This run uses the ASAP7 PDK with modified .lib files. The gates' delay, capacitance and power values were changed, so the results differ from those of the original ASAP7. The other PDK files (.lef, .gds, wire RC) are unchanged.

--- config.mk ---
export PLATFORM = asap7
export DESIGN_NAME = uart_tx_scheduler
export DESIGN_NICKNAME = d
export VERILOG_FILES = /design/src/rtl/uart_pkg.sv /design/src/rtl/rr_arbiter.sv /design/src/rtl/uart_tx_scheduler.sv
export SDC_FILE = /design/constraint.sdc
export NUM_CORES = 1
export LEC_CHECK = 0
export BUFFER_PORTS_ARGS = -buffer_cell BUFx2_ASAP7_75t_R
export CORE_MARGIN = 1
export CORE_UTILIZATION = 45
export CORNER = TC
export DETAILED_ROUTE_END_ITERATION = 8
export HOLD_SLACK_MARGIN = 15.0
export PLACE_DENSITY = 0.7
export SYNTH_ARGS = -nofsm -noshare
export SYNTH_HDL_FRONTEND = slang
export SYNTH_SLANG_ARGS = --single-unit
export TC_NLDM_LIB_FILES = /design/modified/asap7sc7p5t_AO_RVT_TT_nldm_211120.lib /design/modified/asap7sc7p5t_INVBUF_RVT_TT_nldm_220122.lib /design/modified/asap7sc7p5t_OA_RVT_TT_nldm_211120.lib /design/modified/asap7sc7p5t_SIMPLE_RVT_TT_nldm_211120.lib /design/modified/asap7sc7p5t_SEQ_RVT_TT_nldm_220123.lib
--- constraint.sdc ---
# times in ps, capacitances in fF
create_clock -name clk -period 440 [get_ports clk]
set_clock_uncertainty 20 [all_clocks]
set_input_delay 88 -clock clk [delete_from_list [all_inputs] [get_ports clk]]
set_output_delay 88 -clock clk [all_outputs]
set_load 2 [all_outputs]
--- src/rtl/uart_pkg.sv ---
// -----------------------------------------------------------------------------
// uart_pkg
// Shared types and defaults for the UART transmit scheduler.
//   sched_state_t : scheduler FSM states
//   DATA_W_DEF    : default character width
//   START_TO_DEF  : default cycles allowed for tdre to fall after a start strobe
// -----------------------------------------------------------------------------
package uart_pkg;

    typedef enum logic [2:0] {
        IDLE      = 3'd0,
        GRANT     = 3'd1,
        START     = 3'd2,
        WAIT_BUSY = 3'd3,
        WAIT_DONE = 3'd4
    } sched_state_t;

    localparam int DATA_W_DEF   = 8;
    localparam int START_TO_DEF = 16;

endpackage

--- src/rtl/rr_arbiter.sv ---
// -----------------------------------------------------------------------------
// rr_arbiter
// Combinational round-robin pick. The search starts one past the last served
// requester and wraps modulo NREQ, so the last winner has lowest priority.
// Ports:
//   req    : request vector
//   last   : index of the last served requester (held by the caller)
//   valid  : at least one request present
//   winner : index of the selected requester (meaningful when valid)
// -----------------------------------------------------------------------------
module rr_arbiter #(
    parameter int NREQ  = 4,
    parameter int IDX_W = $clog2(NREQ)
) (
    input  logic [NREQ-1:0]  req,
    input  logic [IDX_W-1:0] last,
    output logic             valid,
    output logic [IDX_W-1:0] winner
);

    logic [IDX_W-1:0] idx_s;

    // Scan offsets 1..NREQ from the last winner; first hit wins.
    always_comb begin
        valid  = 1'b0;
        winner = last;
        idx_s  = last;
        for (int k = 1; k <= NREQ; k++) begin
            idx_s = IDX_W'((int'(last) + k) % NREQ);
            if (!valid && req[idx_s]) begin
                valid  = 1'b1;
                winner = idx_s;
            end else begin
                valid  = valid;
            end
        end
    end

endmodule

--- src/rtl/uart_tx_scheduler.sv ---
// -----------------------------------------------------------------------------
// uart_tx_scheduler
// Shares one UART transmitter among NREQ requesters with round-robin
// arbitration. A grant captures the winner's byte onto tx_data, a one-cycle
// ready strobe starts the UART, and the UART's tdre flag is tracked through its
// busy (low) and empty (high) phases before a per-requester done pulse.
// Ports:
//   clk, clr_n    : clock (rising edge), asynchronous active-low reset
//   req, req_data : per-requester level request and byte (slot i at i*DATA_W)
//   gnt, done     : one-hot single-cycle grant / completion pulses
//   tx_data,ready : byte and start strobe to the UART
//   tdre          : UART transmit register empty (1 = idle)
//   busy, owner   : scheduler not idle; current or last granted requester
//   tx_count      : completed transmissions (wraps)
//   timeout_err   : sticky, tdre failed to fall within START_TO cycles
//   err_clr       : synchronous clear of timeout_err (a new timeout wins)
// -----------------------------------------------------------------------------
module uart_tx_scheduler
    import uart_pkg::*;
#(
    parameter int NREQ     = 4,
    parameter int DATA_W   = DATA_W_DEF,
    parameter int START_TO = START_TO_DEF,
    parameter int CNT_W    = 16
) (
    input  logic                     clk,
    input  logic                     clr_n,
    input  logic [NREQ-1:0]          req,
    input  logic [NREQ*DATA_W-1:0]   req_data,
    output logic [NREQ-1:0]          gnt,
    output logic [NREQ-1:0]          done,
    output logic [DATA_W-1:0]        tx_data,
    output logic                     ready,
    input  logic                     tdre,
    output logic                     busy,
    output logic [$clog2(NREQ)-1:0]  owner,
    output logic [CNT_W-1:0]         tx_count,
    output logic                     timeout_err,
    input  logic                     err_clr
);

    localparam int IDX_W = $clog2(NREQ);
    localparam int TO_W  = $clog2(START_TO + 1);
    localparam logic [NREQ-1:0] ONE_S = NREQ'(1'b1);

    sched_state_t       state_q, state_d;
    logic [NREQ-1:0]    gnt_q, gnt_d;
    logic [NREQ-1:0]    done_q, done_d;
    logic [DATA_W-1:0]  tx_data_q, tx_data_d;
    logic               ready_q, ready_d;
    logic               busy_q, busy_d;
    logic [IDX_W-1:0]   owner_q, owner_d;
    logic [IDX_W-1:0]   last_q, last_d;
    logic [CNT_W-1:0]   tx_count_q, tx_count_d;
    logic [TO_W-1:0]    to_cnt_q, to_cnt_d;
    logic               err_q, err_d;

    logic               arb_valid_s;
    logic [IDX_W-1:0]   arb_win_s;

    rr_arbiter #(
        .NREQ  (NREQ),
        .IDX_W (IDX_W)
    ) u_arb (
        .req    (req),
        .last   (last_q),
        .valid  (arb_valid_s),
        .winner (arb_win_s)
    );

    // Next-state and next-output logic for the scheduler FSM.
    always_comb begin
        state_d    = state_q;
        gnt_d      = '0;
        done_d     = '0;
        ready_d    = 1'b0;
        tx_data_d  = tx_data_q;
        owner_d    = owner_q;
        last_d     = last_q;
        tx_count_d = tx_count_q;
        to_cnt_d   = to_cnt_q;
        if (err_clr) begin
            err_d = 1'b0;
        end else begin
            err_d = err_q;
        end

        case (state_q)
            IDLE: begin
                // Grant only while the UART is empty; byte, owner and pointer
                // are latched here so they are already valid in the gnt cycle.
                if (arb_valid_s && tdre) begin
                    state_d   = GRANT;
                    gnt_d     = ONE_S << arb_win_s;
                    tx_data_d = req_data[int'(arb_win_s)*DATA_W +: DATA_W];
                    owner_d   = arb_win_s;
                    last_d    = arb_win_s;
                end else begin
                    state_d = IDLE;
                end
            end
            GRANT: begin
                ready_d = 1'b1;
                state_d = START;
            end
            START: begin
                to_cnt_d = '0;
                state_d  = WAIT_BUSY;
            end
            WAIT_BUSY: begin
                if (!tdre) begin
                    state_d = WAIT_DONE;
                end else if ((to_cnt_q + TO_W'(1'b1)) == TO_W'(START_TO)) begin
                    // Timeout set overrides a same-cycle err_clr.
                    to_cnt_d = to_cnt_q + TO_W'(1'b1);
                    err_d    = 1'b1;
                    state_d  = IDLE;
                end else begin
                    to_cnt_d = to_cnt_q + TO_W'(1'b1);
                end
            end
            WAIT_DONE: begin
                if (tdre) begin
                    done_d     = ONE_S << owner_q;
                    tx_count_d = tx_count_q + CNT_W'(1'b1);
                    state_d    = IDLE;
                end else begin
                    state_d = WAIT_DONE;
                end
            end
            default: begin
                state_d = IDLE;
            end
        endcase

        busy_d = (state_d != IDLE);
    end

    // Scheduler state and registered outputs.
    always_ff @(posedge clk or negedge clr_n) begin
        if (!clr_n) begin
            state_q    <= IDLE;
            gnt_q      <= '0;
            done_q     <= '0;
            tx_data_q  <= '0;
            ready_q    <= 1'b0;
            busy_q     <= 1'b0;
            owner_q    <= '0;
            last_q     <= IDX_W'(NREQ - 1);
            tx_count_q <= '0;
            to_cnt_q   <= '0;
            err_q      <= 1'b0;
        end else begin
            state_q    <= state_d;
            gnt_q      <= gnt_d;
            done_q     <= done_d;
            tx_data_q  <= tx_data_d;
            ready_q    <= ready_d;
            busy_q     <= busy_d;
            owner_q    <= owner_d;
            last_q     <= last_d;
            tx_count_q <= tx_count_d;
            to_cnt_q   <= to_cnt_d;
            err_q      <= err_d;
        end
    end

    assign gnt         = gnt_q;
    assign done        = done_q;
    assign tx_data     = tx_data_q;
    assign ready       = ready_q;
    assign busy        = busy_q;
    assign owner       = owner_q;
    assign tx_count    = tx_count_q;
    assign timeout_err = err_q;

endmodule
--- asap7_excerpts/config.mk ---
# From asap7/config.mk (excerpt)
# The design's config.mk overrides what is set with ?=.
export DONT_USE_CELLS          = *x1p*_ASAP7* *xp*_ASAP7*
export DONT_USE_CELLS          += SDF* ICG*
export MIN_ROUTING_LAYER       ?= M2
export MIN_CLK_ROUTING_LAYER   ?= M4
export MAX_ROUTING_LAYER       ?= M7
--- asap7_excerpts/tech.lef ---
# From asap7/lef/asap7_tech_1x_201209.lef (excerpt)
LAYER M1
  TYPE ROUTING ;
  DIRECTION VERTICAL ;
  PITCH 0.036 ;
  WIDTH 0.018 ;
END M1
LAYER M2
  TYPE ROUTING ;
  DIRECTION HORIZONTAL ;
  WIDTH 0.018 ;
  PITCH 0.045 0.036 ;
END M2
LAYER M3
  TYPE ROUTING ;
  DIRECTION VERTICAL ;
  PITCH 0.036 ;
  WIDTH 0.018 ;
END M3
LAYER M4
  TYPE ROUTING ;
  DIRECTION HORIZONTAL ;
  PITCH 0.048 ;
  WIDTH 0.024 ;
END M4
LAYER M5
  TYPE ROUTING ;
  DIRECTION VERTICAL ;
  PITCH 0.048 ;
  WIDTH 0.024 ;
END M5
LAYER M6
  TYPE ROUTING ;
  DIRECTION HORIZONTAL ;
  PITCH 0.064 ;
  WIDTH 0.032 ;
END M6
LAYER M7
  TYPE ROUTING ;
  DIRECTION VERTICAL ;
  PITCH 0.064 ;
  WIDTH 0.032 ;
  TYPE ROUTING ;
  DIRECTION VERTICAL ;
END M7
# From asap7/lef/asap7sc7p5t_28_R_1x_220121a.lef (excerpt)
SITE asap7sc7p5t
  CLASS CORE ;
  SIZE 0.054 BY 0.270 ;
END asap7sc7p5t
--- asap7_excerpts/setRC.tcl ---
# From asap7/setRC.tcl (excerpt)
# Resistance in kohm and capacitance in fF, per um of wire. Final timing uses extracted values instead.
set_layer_rc -layer M2 -resistance 4.62311E-02 -capacitance 1.84542E-01
set_layer_rc -layer M3 -resistance 3.63251E-02 -capacitance 1.53955E-01
set_layer_rc -layer M4 -resistance 2.03083E-02 -capacitance 1.89434E-01
set_layer_rc -layer M5 -resistance 1.93005E-02 -capacitance 1.71593E-01
set_layer_rc -layer M6 -resistance 1.18619E-02 -capacitance 1.76146E-01
set_layer_rc -layer M7 -resistance 1.25311E-02 -capacitance 1.47030E-01
set_wire_rc -signal -resistance 3.23151E-02 -capacitance 1.73323E-01
set_wire_rc -clock -resistance 5.13971E-02 -capacitance 1.44549E-01
--- asap7_excerpts/modified/cells.lib ---
/* modified .lib (not the original values) */
/* Excerpt of the modified library that the flow read. It holds, for a selection of cell families,
   the type with the most total area after synthesis (run 1). It also covers part of the worst setup
   path after layout (run 1). Some of that path's arcs have their delay table, with only the index
   points near the path's slews and loads. Where several tables fit an arc's edges, the slowest sets
   its delay; tables that set no delay on this path are left out. The other tables are samples, cut
   to their first index points. Units and nominal conditions, the same in each file, are given once.
   Other cells, attributes and tables are omitted. */
/* /design/modified/asap7sc7p5t_AO_RVT_TT_nldm_211120.lib (modified) */
library (asap7sc7p5t_AO_RVT_TT_nldm_211120) {
  delay_model : table_lookup;
  capacitive_load_unit (1,ff);
  leakage_power_unit : "1pW";
  time_unit : "1ps";
  voltage_unit : "1V";
  nom_voltage : 0.7;
  lu_table_template (delay_template_7x7_x1) {
    variable_1 : input_net_transition;
    variable_2 : total_output_net_capacitance;
  }
  cell (AO221x1_ASAP7_75t_R) {
    area : 0.1458;
    leakage_power () {
      value : 143.927;
    }
    pin (Y) {
      direction : output;
      function : "(A1 * A2) + (B1 * B2) + (C)";
    }
    pin (A1) {
      direction : input;
      capacitance : 0.542696;
    }
    pin (A2) {
      direction : input;
      capacitance : 0.503247;
    }
    pin (B1) {
      direction : input;
      capacitance : 0.595511;
    }
    pin (B2) {
      direction : input;
      capacitance : 0.557697;
    }
    pin (C) {
      direction : input;
      capacitance : 0.553907;
    }
  }
  cell (AOI221x1_ASAP7_75t_R) {
    area : 0.20412;
    pin (Y) {
      direction : output;
      function : "(!A1 * !B1 * !C) + (!A1 * !B2 * !C) + (!A2 * !B1 * !C) + (!A2 * !B2 * !C)";
      timing () {
        related_pin : "C";
        timing_sense : negative_unate;
        timing_type : combinational;
        when : "(A1 * !A2 * B1 * !B2)";
        cell_fall (delay_template_7x7_x1) {
          index_1 ("80, 160");
          index_2 ("2.88, 5.76, 11.52");
          values ( \
            "34.1884, 47.1262, 68.6491", \
            "46.3386, 63.8153, 90.0136" \
          );
        }
      }
    }
    pin (A1) {
      direction : input;
      capacitance : 1.01462;
    }
    pin (A2) {
      direction : input;
      capacitance : 0.960781;
    }
    pin (B1) {
      direction : input;
      capacitance : 1.01425;
    }
    pin (B2) {
      direction : input;
      capacitance : 0.967271;
    }
    pin (C) {
      direction : input;
      capacitance : 0.999642;
    }
  }
}
/* /design/modified/asap7sc7p5t_INVBUF_RVT_TT_nldm_220122.lib (modified) */
library (asap7sc7p5t_INVBUF_RVT_TT_nldm_211120) {
  lu_table_template (delay_template_7x7_x1) {
    variable_1 : input_net_transition;
    variable_2 : total_output_net_capacitance;
  }
  power_lut_template (power_template_7x7_x1) {
    variable_1 : input_transition_time;
    variable_2 : total_output_net_capacitance;
  }
  cell (BUFx2_ASAP7_75t_R) {
    area : 0.0729;
    leakage_power () {
      value : 121.419;
    }
    pin (Y) {
      direction : output;
      function : "A";
      timing () {
        related_pin : "A";
        timing_sense : positive_unate;
        timing_type : combinational;
        cell_rise (delay_template_7x7_x1) {
          index_1 ("5, 10, 20");
          index_2 ("1.44, 2.88, 5.76");
          values ( \
            "13.8827, 16.6007, 21.4986", \
            "15.3399, 18.0009, 22.9885", \
            "17.9882, 20.6672, 25.5434" \
          );
        }
      }
    }
    pin (A) {
      direction : input;
      capacitance : 0.566336;
    }
  }
  cell (INVx1_ASAP7_75t_R) {
    area : 0.04374;
    leakage_power () {
      value : 52.182;
    }
    pin (Y) {
      direction : output;
      function : "!A";
      timing () {
        related_pin : "A";
        timing_sense : negative_unate;
        timing_type : combinational;
        cell_rise (delay_template_7x7_x1) {
          index_1 ("20, 40, 80, 160");
          index_2 ("2.88, 5.76, 11.52, 23.04");
          values ( \
            "26.2441, 40.2473, 68.2518, 124.627", \
            "35.0128, 49.5528, 77.5161, 133.67", \
            "48.0385, 67.3563, 96.662, 152.557", \
            "65.7956, 92.7158, 131.564, 190.969" \
          );
        }
      }
      internal_power () {
        related_pin : "A";
        rise_power (power_template_7x7_x1) {
          index_1 ("5, 10, 20");
          index_2 ("0.72, 1.44");
          values ( \
            "0.171422, 0.175907", \
            "0.163894, 0.168126", \
            "0.161255, 0.163929" \
          );
        }
      }
    }
    pin (A) {
      direction : input;
      capacitance : 0.60133;
    }
  }
}
/* /design/modified/asap7sc7p5t_OA_RVT_TT_nldm_211120.lib (modified) */
library (asap7sc7p5t_OA_RVT_TT_nldm_211120) {
  lu_table_template (delay_template_7x7_x1) {
    variable_1 : input_net_transition;
    variable_2 : total_output_net_capacitance;
  }
  cell (OAI21x1_ASAP7_75t_R) {
    area : 0.11664;
    leakage_power () {
      value : 133.081;
    }
    pin (Y) {
      direction : output;
      function : "(!A1 * !A2) + (!B)";
      timing () {
        related_pin : "A2";
        timing_sense : negative_unate;
        timing_type : combinational;
        cell_rise (delay_template_7x7_x1) {
          index_1 ("80, 160");
          index_2 ("5.76, 11.52");
          values ( \
            "33.8821, 50.0908", \
            "43.5825, 63.0784" \
          );
        }
      }
    }
    pin (A1) {
      direction : input;
      capacitance : 1.51286;
    }
    pin (A2) {
      direction : input;
      capacitance : 1.2954;
    }
    pin (B) {
      direction : input;
      capacitance : 1.70094;
    }
  }
}
/* /design/modified/asap7sc7p5t_SIMPLE_RVT_TT_nldm_211120.lib (modified) */
library (asap7sc7p5t_SIMPLE_RVT_TT_nldm_211120) {
  lu_table_template (delay_template_7x7_x1) {
    variable_1 : input_net_transition;
    variable_2 : total_output_net_capacitance;
  }
  power_lut_template (power_template_7x7_x1) {
    variable_1 : input_transition_time;
    variable_2 : total_output_net_capacitance;
  }
  cell (AND2x2_ASAP7_75t_R) {
    area : 0.08748;
    leakage_power () {
      value : 133.31;
    }
    pin (Y) {
      direction : output;
      function : "(A * B)";
      internal_power () {
        related_pin : "B";
        rise_power (power_template_7x7_x1) {
          index_1 ("5, 10");
          index_2 ("1.44, 2.88, 5.76");
          values ( \
            "0.211867, 0.221459, 0.231281", \
            "0.207775, 0.217262, 0.227308" \
          );
        }
      }
    }
    pin (A) {
      direction : input;
      capacitance : 0.521992;
    }
    pin (B) {
      direction : input;
      capacitance : 0.568428;
    }
  }
  cell (AND4x1_ASAP7_75t_R) {
    area : 0.10206;
    pin (Y) {
      direction : output;
      function : "(A * B * C * D)";
      timing () {
        related_pin : "C";
        timing_sense : positive_unate;
        timing_type : combinational;
        cell_rise (delay_template_7x7_x1) {
          index_1 ("40, 80, 160");
          index_2 ("0.72, 1.44, 2.88");
          values ( \
            "22.9548, 25.6753, 30.2319", \
            "26.2713, 29.0661, 33.7414", \
            "31.3566, 34.2878, 39.0991" \
          );
        }
      }
    }
    pin (A) {
      direction : input;
      capacitance : 0.64219;
    }
    pin (B) {
      direction : input;
      capacitance : 0.596723;
    }
    pin (C) {
      direction : input;
      capacitance : 0.593248;
    }
    pin (D) {
      direction : input;
      capacitance : 0.613201;
    }
  }
  cell (NAND2x1_ASAP7_75t_R) {
    area : 0.08748;
    leakage_power () {
      value : 85.7614;
    }
    pin (Y) {
      direction : output;
      function : "(!A) + (!B)";
      timing () {
        related_pin : "A";
        timing_sense : negative_unate;
        timing_type : combinational;
        cell_rise (delay_template_7x7_x1) {
          index_1 ("5, 10, 20");
          index_2 ("0.72, 1.44");
          values ( \
            "8.61299, 11.0733", \
            "10.0368, 12.5778", \
            "13.0731, 15.5662" \
          );
        }
      }
    }
    pin (A) {
      direction : input;
      capacitance : 1.0694;
    }
    pin (B) {
      direction : input;
      capacitance : 1.06956;
    }
  }
  cell (NOR2x1_ASAP7_75t_R) {
    area : 0.08748;
    leakage_power () {
      value : 85.3453;
    }
    pin (Y) {
      direction : output;
      function : "(!A * !B)";
      timing () {
        related_pin : "A";
        timing_sense : negative_unate;
        timing_type : combinational;
        cell_rise (delay_template_7x7_x1) {
          index_1 ("5, 10");
          index_2 ("0.72, 1.44, 2.88");
          values ( \
            "9.8759, 12.8614, 18.7428", \
            "11.4759, 14.4849, 20.3969" \
          );
        }
      }
    }
    pin (A) {
      direction : input;
      capacitance : 1.35184;
    }
    pin (B) {
      direction : input;
      capacitance : 1.37319;
    }
  }
  cell (OR4x1_ASAP7_75t_R) {
    area : 0.10206;
    leakage_power () {
      value : 80.8325;
    }
    pin (Y) {
      direction : output;
      function : "(A) + (B) + (C) + (D)";
      timing () {
        related_pin : "A";
        timing_sense : positive_unate;
        timing_type : combinational;
        cell_rise (delay_template_7x7_x1) {
          index_1 ("5, 10, 20");
          index_2 ("0.72, 1.44, 2.88");
          values ( \
            "11.0671, 13.581, 18.3559", \
            "12.4569, 14.9589, 19.7382", \
            "14.8472, 17.3506, 22.1361" \
          );
        }
      }
    }
    pin (A) {
      direction : input;
      capacitance : 0.572328;
    }
    pin (B) {
      direction : input;
      capacitance : 0.529781;
    }
    pin (C) {
      direction : input;
      capacitance : 0.525866;
    }
    pin (D) {
      direction : input;
      capacitance : 0.544543;
    }
  }
  cell (TIEHIx1_ASAP7_75t_R) {
    area : 0.04374;
    leakage_power () {
      value : 1.21003;
    }
    pin (H) {
      direction : output;
      function : "1";
    }
  }
  cell (XNOR2x2_ASAP7_75t_R) {
    area : 0.16038;
    leakage_power () {
      value : 383.19;
    }
    pin (Y) {
      direction : output;
      function : "(A * B) + (!A * !B)";
      timing () {
        related_pin : "A";
        timing_sense : positive_unate;
        timing_type : combinational;
        when : "B";
        cell_rise (delay_template_7x7_x1) {
          index_1 ("5, 10, 20");
          index_2 ("1.44, 2.88");
          values ( \
            "19.2159, 22.4589", \
            "20.2291, 23.4716", \
            "22.2018, 25.4336" \
          );
        }
      }
    }
    pin (A) {
      direction : input;
      capacitance : 1.19637;
    }
    pin (B) {
      direction : input;
      capacitance : 1.15663;
    }
  }
}
/* /design/modified/asap7sc7p5t_SEQ_RVT_TT_nldm_220123.lib (modified) */
library (asap7sc7p5t_SEQ_RVT_TT_nldm_220123) {
  lu_table_template (delay_template_7x7) {
    variable_1 : input_net_transition;
    variable_2 : total_output_net_capacitance;
  }
  power_lut_template (passive_power_template_7x1) {
    variable_1 : input_transition_time;
  }
  cell (DFFASRHQNx1_ASAP7_75t_R) {
    area : 0.37908;
    leakage_power () {
      value : 311.639;
    }
    pin (QN) {
      direction : output;
      function : "IQN";
      timing () {
        related_pin : "CLK";
        timing_sense : non_unate;
        timing_type : rising_edge;
        cell_fall (delay_template_7x7) {
          index_1 ("20, 40");
          index_2 ("5.76, 11.52, 23.04");
          values ( \
            "64.3033, 80.5192, 109.6", \
            "68.5571, 84.7845, 113.843" \
          );
        }
      }
    }
    pin (CLK) {
      direction : input;
      capacitance : 0.490673;
      internal_power () {
        when : "(!D * !RESETN * !SETN * !QN)";
        rise_power (passive_power_template_7x1) {
          index_1 ("5, 10, 20");
          values ( \
            "0.459264, 0.454266, 0.445872" \
          );
        }
      }
    }
    pin (D) {
      direction : input;
      capacitance : 0.59538;
    }
    pin (RESETN) {
      direction : input;
      capacitance : 0.784177;
    }
    pin (SETN) {
      direction : input;
      capacitance : 1.14422;
    }
    ff (IQN,IQNN) {
      clear : "!SETN";
      clocked_on : "CLK";
      next_state : "!D";
      preset : "!RESETN";
    }
  }
}
The following results are with the modified .lib, not the original.
Use of the excerpt's cells after synthesis (run 1).
Cells by type: DFFASRHQNx1 (count 47, total area 17.817 um^2); INVx1 (count 52, total area 2.274 um^2); AND2x2 (count 22, total area 1.925 um^2); XNOR2x2 (count 11, total area 1.764 um^2); OR4x1 (count 17, total area 1.735 um^2); AND4x1 (count 16, total area 1.633 um^2); AO221x1 (count 9, total area 1.312 um^2); OAI21x1 (count 11, total area 1.283 um^2); NOR2x1 (count 13, total area 1.137 um^2); BUFx2 (count 14, total area 1.021 um^2); NAND2x1 (count 4, total area 0.350 um^2); AOI221x1 (count 1, total area 0.204 um^2); TIEHIx1 (count 1, total area 0.044 um^2); types not in the excerpt (15) (count 69, total area 7.319 um^2); all cells (count 287, total area 39.818 um^2).

Cell delays on the worst setup path of the routed design (run 1). With extracted wires. A load is pins plus wire; the timer also models wire resistance, so a delay can differ from the table's value at that load.

Path type: reg2reg. Clock arrival at the launching flip-flop: 45.4 ps.

Arc by arc: DFFASRHQNx1 (pins CLK->QN, transitions rise->fall, input wire delay 0.0 ps, input slew 34.8 ps, fanout 12, output load 9.67 fF, cell delay 77.8 ps); INVx1 (pins A->Y, transitions fall->rise, input wire delay 1.2 ps, input slew 65.0 ps, fanout 11, output load 7.61 fF, cell delay 69.4 ps); AOI221x1 (pins C->Y, transitions rise->fall, input wire delay 1.6 ps, input slew 98.6 ps, fanout 10, output load 8.47 fF, cell delay 61.3 ps); OAI21x1 (pins A2->Y, transitions fall->rise, input wire delay 0.9 ps, input slew 93.6 ps, fanout 10, output load 7.69 fF, cell delay 40.5 ps); AND4x1 (pins C->Y, transitions rise->rise, input wire delay 0.9 ps, input slew 59.7 ps, fanout 1, output load 0.81 fF, cell delay 24.9 ps); OR4x1 (pins A->Y, transitions rise->rise, input wire delay 0.1 ps, input slew 10.8 ps, fanout 1, output load 0.70 fF, cell delay 12.6 ps).

Arrival: 336.5 ps. Required time: 453.7 ps. Path slack: 117.2 ps.

The following results are with the modified .lib, not the original.
==> flow_summary.toml, run 1 <==
[synth]
avgSynthCellArea_um2 = 0.1387
syn_inst = 287
synth_cell_types = 28
synth_seq_cells = 47
yosys_warnings = 1
ys_seq_area_share_pct = 44.75
syn-cell-area_um2 = 39.82

[timing]
post-route-min-period_ps = 322.8
rsz0062_at_grt = "false"
tns_ps = 0
timing.final.crit_share_pct = 73.37
slew_headroom_pct = 43.40
timing.final.ws_setup_ps = 117.2
maxSlewViolCount = 0
max_freq_ghz = 3.098
setup_viol = 0
fin_hold_ws_ps = 19.64
worst_pin_slew_ps = 181.1
finalHoldViolCount = 0

[power_and_ir_drop]
switching_share_pct = 35.37
p_per_area_nw_per_um2 = 12480
seq_power_share_pct = 46.6
leakage_nw = 35.89
clkPwrFrac_pct = 11.7
p_sw_w = 0.0002162
pwr-share-comb_pct = 41.8
vdd_ir_drop_max_v = 0.003034
intPower_w = 0.0003949

[critical_path]
cp.required_ps = 454
startpoint_type = "flop"
cp_cell_sequence = "INVx1 -> AOI221x1 -> OAI21x1 -> AND4x1 -> OR4x1"
critPathSlowestCell = "DFFASRHQNx1"
critPathMaxStageDelay_ps = 78
path_buf_inv = 1
cpLargestDelayFamily = "compound AO/OA/AOI/OAI gates"
arrival_ps = 337
crit_type = "reg2reg"
crit_fanout = 12
cp-end-kind = "flop"

[clocking]
root_buffer = "BUFx2"
htree_levels = 2
clock-sinks = 47
clock_latency_ps = 46
cts_setup_buffers = 0
clk_pin_slew_ps = 37
ctsHoldBuffers = 0
cts_buffers = 5
cts_resized = 0
clockBufferDepth = 2
cts_tree = "built"

[grt]
grt_usage_pct = 7.456
grt_start_max_net_pins = 48
grt-ovfl-total = 0
grt_pass1_vias = 2949
grt_pass1_wl_um = 1316

[placement]
io_buffers = 76
hpwlAfterDp_um = 607.5
place_ws_ps = 125.3
routabilityCongestion = 0.5558

[flow_run]
max-cap-violations = 0

[drt]
drc = 0
postRouteAntennaNets = 0
firstDrtPassIters = 3
drt_iter0_markers = 106
vias = 3056
wirelength_um = 784
vias_per_cell = 6.488
wire_per_inst_um = 1.665

[layout]
nNetsFinal = 442
layout-drive-gt1-share_pct = 36.48
fill_cells = 487
final-seq-area_um2 = 17.82
areaGrowthSynthToFinish_pct = 23.03
diodes = 0
multi_input_area_um2 = 18.52

[floorplanning]
die_y_um = 11.41
die_w_um = 11.41
initial_core_util_pct = 46.43
num_io_pins = 77
core_area_um2 = 85.76
die_area_um2 = 130.1
row_count = 34

[outcome]
status = "complete, no violations"

[min_path]
hp-class = "reg2reg"
==> stage by stage <==
stage | utilization, % | cell area (um^2) | total power, W | instances
finish | 57.12 | 48.99 | 0.0006111 | 471
global route | 57.12 | 48.99 | 0.0006308 | 471
CTS | 57.12 | 48.99 | 0.0006126 | 471
detailed placement | 56.29 | 48.27 | 0.0005465 | 463
global placement | 56.29 | 48.27 | 0.0005441 | 463
floorplan | - | 41.83 | 0.0005045 | 333
==> power groups by stage <==
stage                     logic, W  registers, W  clock network, W
after detailed placement  0.000255      0.000291                 0
after CTS                 0.000256      0.000285         0.0000721
final                     0.000255      0.000285         0.0000713
after global placement    0.000253      0.000291                 0
after global routing      0.000268      0.000288         0.0000751
after floorplan           0.000228      0.000276                 0
==> final cells by class <==
| cell class | instances | area share (%) |
|---|---|---|
| Clock buffer | 7 | 1.250 |
| Sequential cell | 47 | 36.37 |
| Timing Repair Buffer | 77 | 11.49 |
| Inverter | 52 | 4.643 |
| Clock inverter | 1 | 0.2083 |
| Multi-Input combinational cell | 172 | 37.80 |
| Tie cell | 47 | 4.196 |
| Tap cell | 68 | 4.048 |
==> worst paths after layout <==
| path | from | endpoint | slack [ps] | cells after the start |
|---|---|---|---|---|
| hold reg to reg | timeout_err | timeout_err | 20 | 1 |
| setup reg to reg | last_q[1] | tx_data[6] | 117 | 5 |
| max in group asynchronous | clr_n | last_q[0] | 281 | 1 |
| min in group asynchronous | clr_n | to_cnt_q[2] | 58 | 1 |
| hold / removal | timeout_err | timeout_err | 20 | 1 |
| setup / recovery | last_q[1] | tx_data[6] | 117 | 5 |
==> synthesized netlist by cell type (all sizes together) <==
library cell,instances,share of area (%)
OA211,10,2.9
OR2,7,1.5
AND4,16,4.1
AND2,22,4.8
OR4,17,4.4
DFFASRHQN,47,45
AO32,1,0.29
BUF,15,2.9
AOI221,1,0.51
OR3,5,1.1
AND5,1,0.29
TIEHI,1,0.11
OAI21,11,3.2
AO21,2,0.44
XNOR2,13,5.3
AND3,18,4.0
OAI22,1,0.37
OA21,11,2.8
INV,52,5.7
NAND3,1,0.73
NOR2,13,2.9
AO22,1,0.33
AO221,9,3.3
OR5,5,1.5
NAND2,4,0.88
AOI21,3,0.88
==> per-layer routing <==
metal | global-route usage, % | vias up | wire [um]
M3 | 14.85 | 196 | 386
M6 | 0 | 0 | 0
M5 | 3.483 | 0 | 52
M1 | - | 1163 | -
M7 | 0 | - | 0
M4 | 2.074 | 56 | 63
M2 | 16.18 | 1641 | 283
==> state kept, by name, summed over array words and instances, names as in the netlist <==
register / cells
tx_data: 8
last_q: 2
gnt: 4
state_q: 3
owner: 2
ready: 1
busy: 1
timeout_err: 1
to_cnt_q: 5
done: 4
tx_count: 16
==> cell families (layout without fill, tap and decap cells) <==
logic type / after synthesis / after routing / share of synthesized area (%)
AO/OA/AOI/OAI: 50 / 50 / 15.09
XOR/XNOR: 13 / 13 / 5.309
buffers and inverters: 67 / 137 / 8.642
flip-flops: 47 / 47 / 44.75
other: 1 / 47 / 0.1098
AND/OR/NAND/NOR: 109 / 109 / 26.11
==> placed cells by master, fill, tap and decap left out, drive strengths merged <==
cell type	n
AND2	22
AND3	18
AND4	16
AND5	1
AO21	2
AO22	1
AO221	9
AO32	1
AOI21	3
AOI221	1
BUF	84
DFFASRHQN	47
INV	53
NAND2	4
NAND3	1
NOR2	13
OA21	11
OA211	10
OAI21	11
OAI22	1
OR2	7
OR3	5
OR4	17
OR5	5
TIEHI	47
XNOR2	13
==> worst reg2reg max path, delay by kind of cell (launching register included) <==
family	cells	stage delay (ps)
AO/OA/AOI/OAI	2	104
buffers and inverters	1	71
flip-flops	1	78
AND/OR/NAND/NOR	2	38
Power figures use the tool's default switching activity.
==> run 2: changes to the inputs <==
Settings changed: ABC_AREA set to 1, PLACE_DENSITY 0.7 to 0.72.
Clock period 440 ps to 275 ps, I/O delays scaled along.
The following results are with the modified .lib, not the original.
==> run 2 against run 1 <==
  * Routed wire length up 1.5%
  * Worst setup slack lost 110 ps
  * Critical path depth up 4
  * Worst hold slack worse by 4.5 ps
  * Sequential cell count stayed put
  * Critical endpoint is now tx_data[3]
  * Fmax rose by 19%
  * Highest routed layer unchanged
  * Synthesized cell count is 8.0% higher
  * Final cell count rose by 13%
  * Area after synthesis increased by 4.0%
  * First-iteration DRC count decreased by 80%
  * Via count rose by 0.92%
  * Clock-buffer cell count decreased by 1
==> flow_summary.toml, run 2 <==
[power_and_ir_drop]
p_sw_w = 0.0005999
pwr-share-comb_pct = 61.6
leakage_nw = 39.91
seq_power_share_pct = 31.6
vdd_ir_drop_max_v = 0.008908
clkPwrFrac_pct = 6.8
switching_share_pct = 41.14
p_per_area_nw_per_um2 = 27300
intPower_w = 0.0008582

[synth]
synth_cell_types = 33
synthAdderAreaFrac_pct = 0
yosysMostFrequentCell = "INVx1"
synth_flop_cell = "DFFASRHQNx1"
async_reset_ff_share_pct = 100.0
syn-cell-area_um2 = 41.41
syn_inst = 310
yosys.area_share.simple_pct = 21.16
synth_compound_area_share_pct = 19.68
avgSynthCellArea_um2 = 0.1336
yosys-top-cells-area = "DFFASRHQNx1 (43%), AND3x1 (7.0%), AOI21x1 (6.8%)"
ys_seq_area_share_pct = 43.03
synth_xor_area_share_pct = 5.810
synth_seq_cells = 47
yosysTopAreaCellShare_pct = 43.03
synth_comb_area_leader = "simple AND/OR/NAND/NOR gates"
synth_commonest_cells = "INVx1 (63), DFFASRHQNx1 (47), AND3x1 (33), AOI21x1 (24), OAI21x1 (22)"
yosys_warnings = 1
synth_top_area_cell = "DFFASRHQNx1"

[drt]
drt_iter0_markers = 21
firstDrtPassIters = 2
route.m3.wl_um = 386
m4_length_um = 92
highest_layer = "M5"
postRouteAntennaNets = 0
wirelength_um = 796
vias = 3084
wl_m2_um = 289
vias_per_cell = 5.797
drc = 0
wire_per_inst_um = 1.496

[critical_path]
cp_cell_sequence = "BUFx3 -> XOR2x2 -> OAI21x1 -> AND2x4 -> AOI21x1 -> BUFx6f -> OR3x1 -> AOI21x1 -> AOI21x1"
cp.required_ps = 289
reg2reg_depth = 9
critPathSlowestCell = "DFFASRHQNx1"
arrival_ps = 284
crit_type = "reg2reg"
startpoint_type = "flop"
crit_fanout = 15
rr_endpoint = "tx_data[3]"
reg2reg_slack_ps = 4
cp-end-kind = "flop"
reg2reg_from = "last_q[0]"
critPathMaxStageDelay_ps = 58
crit_path_frequent_cell = "AOI21x1"

[clocking]
cts_buffers = 5
clock_latency_ps = 46
clk_pin_slew_ps = 34
root_buffer = "BUFx2"
clockBufferDepth = 2
clock-sinks = 47
cts_tree = "built"
htree_levels = 2

[placement]
hpwlAfterDp_um = 631.6
placedCellCount = 505
io_buffers = 76
routabilityCongestion = 0.5190

[layout]
multi_input_area_um2 = 19.45
layout-drive-gt1-share_pct = 38.31
final_core_util_pct = 59.14
largest_reg_flops = 16
fill_cells = 549
nNetsFinal = 501
final-seq-area_um2 = 17.82
diodes = 0
layout_commonest_cell = "BUFx2"
areaGrowthSynthToFinish_pct = 29.01
layoutNonFillerInstCount = 532
most-common-layout-cells = "BUFx2 (101), INVx1 (62), DFFASRHQNx1 (47), TIEHIx1 (47), AND3x1 (32)"

[floorplanning]
num_io_pins = 77
core_area_um2 = 90.32
die_area_um2 = 134.4
die_y_um = 11.59
initial_core_util_pct = 45.84
row_count = 35
die_w_um = 11.59

[timing]
worst_pin_slew_ps = 105.5
max_freq_ghz = 3.692
slew_headroom_pct = 67.04
maxSlewViolCount = 0
finalHoldViolCount = 0
setup_viol = 0
rsz0062_at_grt = "true"
post-route-min-period_ps = 270.9
timing.final.crit_share_pct = 98.50

[flow_run]
max-cap-violations = 0

[grt]
grt_usage_pct = 7.638
grt_start_max_net_pins = 26
grt_pass1_vias = 3070
grt_pass1_wl_um = 1365
grt-ovfl-total = 0

[min_path]
hp-class = "in2async"

[outcome]
status = "complete, no violations"
-- run 2: per-layer routing --
metal	track usage [%]	vias up
M1	-	1240
M2	17.00	1636
M3	15.15	180
M4	2.926	28
M5	2.418	0
M6	0	0
M7	0	-
-- run 2: kinds of logic after synthesis --
| kind of cell | Yosys count |
|---|---|
| XOR/XNOR | 15 |
| flip-flops | 47 |
| buffers and inverters | 78 |
| AO/OA/AOI/OAI | 72 |
| other | 1 |
| AND/OR/NAND/NOR | 97 |
-- run 2: timing repair --
item                                   4_1_cts  5_1_grt
setup buffers                                0        0
setup endpoints to repair                    0        8
endpoints found under the hold margin       32        0
gates resized for setup                      0        4
hold buffers                                19        0
-- run 2: worst max path at each step --
stage	slack, ps	endpoint	cells past startpoint	startpoint
finish	4	tx_data[3]	9	last_q[0]
global route	-1	tx_data[3]	9	last_q[0]
CTS	4	tx_data[1]	9	last_q[0]
detailed placement	7	tx_data[1]	9	last_q[0]
global placement	12	tx_data[4]	9	last_q[0]
floorplan	-10	gnt[3]	9	last_q[0]
-- run 2: metrics by stage --
step / power, W / setup TNS [ps] / worst slack (ps) / hold WS [ps] / cell area (um^2)
6_report: 0.001458 / 0 / 4.127 / 15.14 / 53.42
5_1_grt: 0.001509 / -2.872 / -0.9811 / 15.28 / 53.42
4_1_cts: 0.001455 / 0 / 4.038 / 16.67 / 53.28
3_5_place_dp: 0.001358 / 0 / 7.364 / 23.88 / 51.31
3_3_place_gp: 0.001350 / 0 / 11.64 / 23.06 / 51.31
2_1_floorplan: 0.001222 / -115.3 / -10.41 / 15.00 / 43.43
-- run 2: cell type report --
| type | instances | area share (%) |
|---|---|---|
| Timing Repair Buffer | 108 | 15.64 |
| Clock buffer | 6 | 0.8188 |
| Tie cell | 47 | 3.848 |
| Clock inverter | 2 | 0.2729 |
| Inverter | 68 | 5.841 |
| Multi-Input combinational cell | 184 | 36.41 |
| Tap cell | 70 | 3.821 |
| Sequential cell | 47 | 33.35 |
-- run 2: power groups by stage --
stage	sequential (W)	combinational [W]	clock [W]
after floorplan	0.000468	0.000755	0
after global routing	0.000464	0.000939	0.000107
after detailed placement	0.000471	0.000887	0
after CTS	0.000460	0.000893	0.000101
after global placement	0.000470	0.000879	0
final	0.000461	0.000899	0.0000990
-- run 2: worst max-delay path: cells and delay by family, from the launching register on --
kind | cells | cell delay, ps
buffers and inverters | 2 | 52
xor gates and xnor gates | 1 | 35
and+or+nand+nor | 2 | 34
AOI/OAI and AO/OA | 4 | 53
DFF | 1 | 58
==> run 3: changes to the inputs <==
Settings changed: ABC_AREA 1 to 0, PLACE_DENSITY 0.72 to 0.73.
The following results are with the modified .lib, not the original.
==> run 3 against run 2 <==
  * Via count hardly changed
  * Critical endpoint is now tx_count[15]
  * Largest cell class unchanged
  * Clock power is 35% higher
  * Combinational power is 50% lower
  * Global-route usage is 0.081 points lower
  * Sequential share of layout area is 1.6 points higher
  * Highest routed layer unchanged
  * Die area is 3.2% lower
==> flow_summary.toml, run 3 (synthesis results as in run 1) <==
[clocking]
clock_latency_ps = 48
ctsHoldBuffers = 7
clockBufferDepth = 2
clock-sinks = 47
htree_levels = 2
cts_setup_buffers = 0
cts_buffers = 5
clk_pin_slew_ps = 41
root_buffer = "BUFx2"
cts_tree = "built"
cts_resized = 0

[min_path]
hp-class = "in2async"

[critical_path]
reg2reg_slack_ps = 18
startpoint_type = "flop"
reg2reg_from = "tx_count[2]"
cp-end-kind = "flop"
crit_fanout = 4
crit_start = "tx_count[2]"
cp.required_ps = 287
arrival_ps = 269
crit_type = "reg2reg"

[timing]
fin_hold_ws_ps = 20.49
maxSlewViolCount = 0
timing.final.ws_setup_ps = 18.05
rsz0062_at_grt = "false"
tns_ps = 0
worst_pin_slew_ps = 97.86
post-route-min-period_ps = 257.0
max_freq_ghz = 3.892
setup_viol = 0
timing.final.crit_share_pct = 93.44
slew_headroom_pct = 69.42
finalHoldViolCount = 0

[layout]
diodes = 0
most-common-layout-cells = "BUFx2 (88), INVx1 (52), DFFASRHQNx1 (47), TIEHIx1 (47), AND2x2 (22)"
layout_commonest_cell = "BUFx2"
areaGrowthSynthToFinish_pct = 27.90
layout-drive-gt1-share_pct = 39.48
largest_reg_flops = 16
nNetsFinal = 462
fill_cells = 508

[drt]
drt_iter0_markers = 94
drc = 0
wirelength_um = 798
vias = 3085
wire_per_inst_um = 1.625
firstDrtPassIters = 3
postRouteAntennaNets = 0
vias_per_cell = 6.283

[placement]
hpwlAfterDp_um = 623.9
io_buffers = 76
place_ws_ps = 6.457
routabilityCongestion = 0.5341

[floorplanning]
initial_core_util_pct = 46.43
die_w_um = 11.41
die_area_um2 = 130.1
core_area_um2 = 85.76
row_count = 34
die_y_um = 11.41
num_io_pins = 77

[grt]
grt-ovfl-total = 0
grt_pass1_wl_um = 1314
grt_pass1_vias = 2957
grt_start_max_net_pins = 34
grt_usage_pct = 7.557

[power_and_ir_drop]
leakage_nw = 38.65
p_per_area_nw_per_um2 = 20190
vdd_ir_drop_max_v = 0.005371
p_total_w = 0.001028

[outcome]
status = "complete, no violations"

[flow_run]
max-cap-violations = 0
run 3: cell types whose count changed in the layout (fill, tap and decap cells not counted), moves of 11 or more:
cell / before / now
AOI21x1: 24 / 3
OR4x1: 1 / 17
AND3x1: 32 / 18
AND4x1: 2 / 16
XOR2x2: 14 / 0
BUFx2: 101 / 88
OAI21x1: 22 / 11
run 3: critical path, stage by stage, from the launching register on:
cell and delay (ps):
DFFASRHQNx1 54, OR2x2 21, OR5x1 49, OR4x1 47, OR4x1 39, XNOR2x1 12
run 3: area by class of cell:
cell class              instances  area (um^2)  area share, %
flip-flops and latches         47        17.82          34.98
clock inverters                 1       0.1166         0.2290
clock buffers                   7       0.7727          1.517
tie cells                      47        2.056          4.037
inverters                      52        2.274          4.466
repair buffers                 97        7.392          14.51
multi-input cells             172        18.52          36.36
well taps                      68        1.983          3.894
run 3: metal layers:
layer | vias up | routed length, um | track usage (%)
M7 | - | 0 | 0
M6 | 0 | 0 | 0
M5 | 0 | 57 | 3.856
M4 | 58 | 63 | 1.924
M3 | 192 | 384 | 14.48
M2 | 1632 | 293 | 16.96
M1 | 1203 | - | -
run 3: power by group:
part	total [W]	switching, W	internal [W]
registers	0.000442	0.0000520	0.000390
clock network	0.000134	0.0000706	0.0000636
logic	0.000452	0.000232	0.000220
run 3: path summary, 6_finish.rpt:
| check | end | cells past startpoint |
|---|---|---|
| min in group clk | tx_data[4] | 3 |
| max in group asynchronous | owner[0] | 4 |
| min reg2reg | to_cnt_q[2] | 1 |
| max reg2reg | tx_count[15] | 5 |
| max | tx_count[15] | 5 |
| min | busy | 3 |
run 3: stage by stage:
stage	instance area (um^2)	util, %	std cells
detailed placement	49.53	57.75	476
global route	50.93	59.38	491
floorplan	41.83	-	333
global placement	49.53	57.75	476
CTS	50.93	59.38	491
finish	50.93	59.38	491
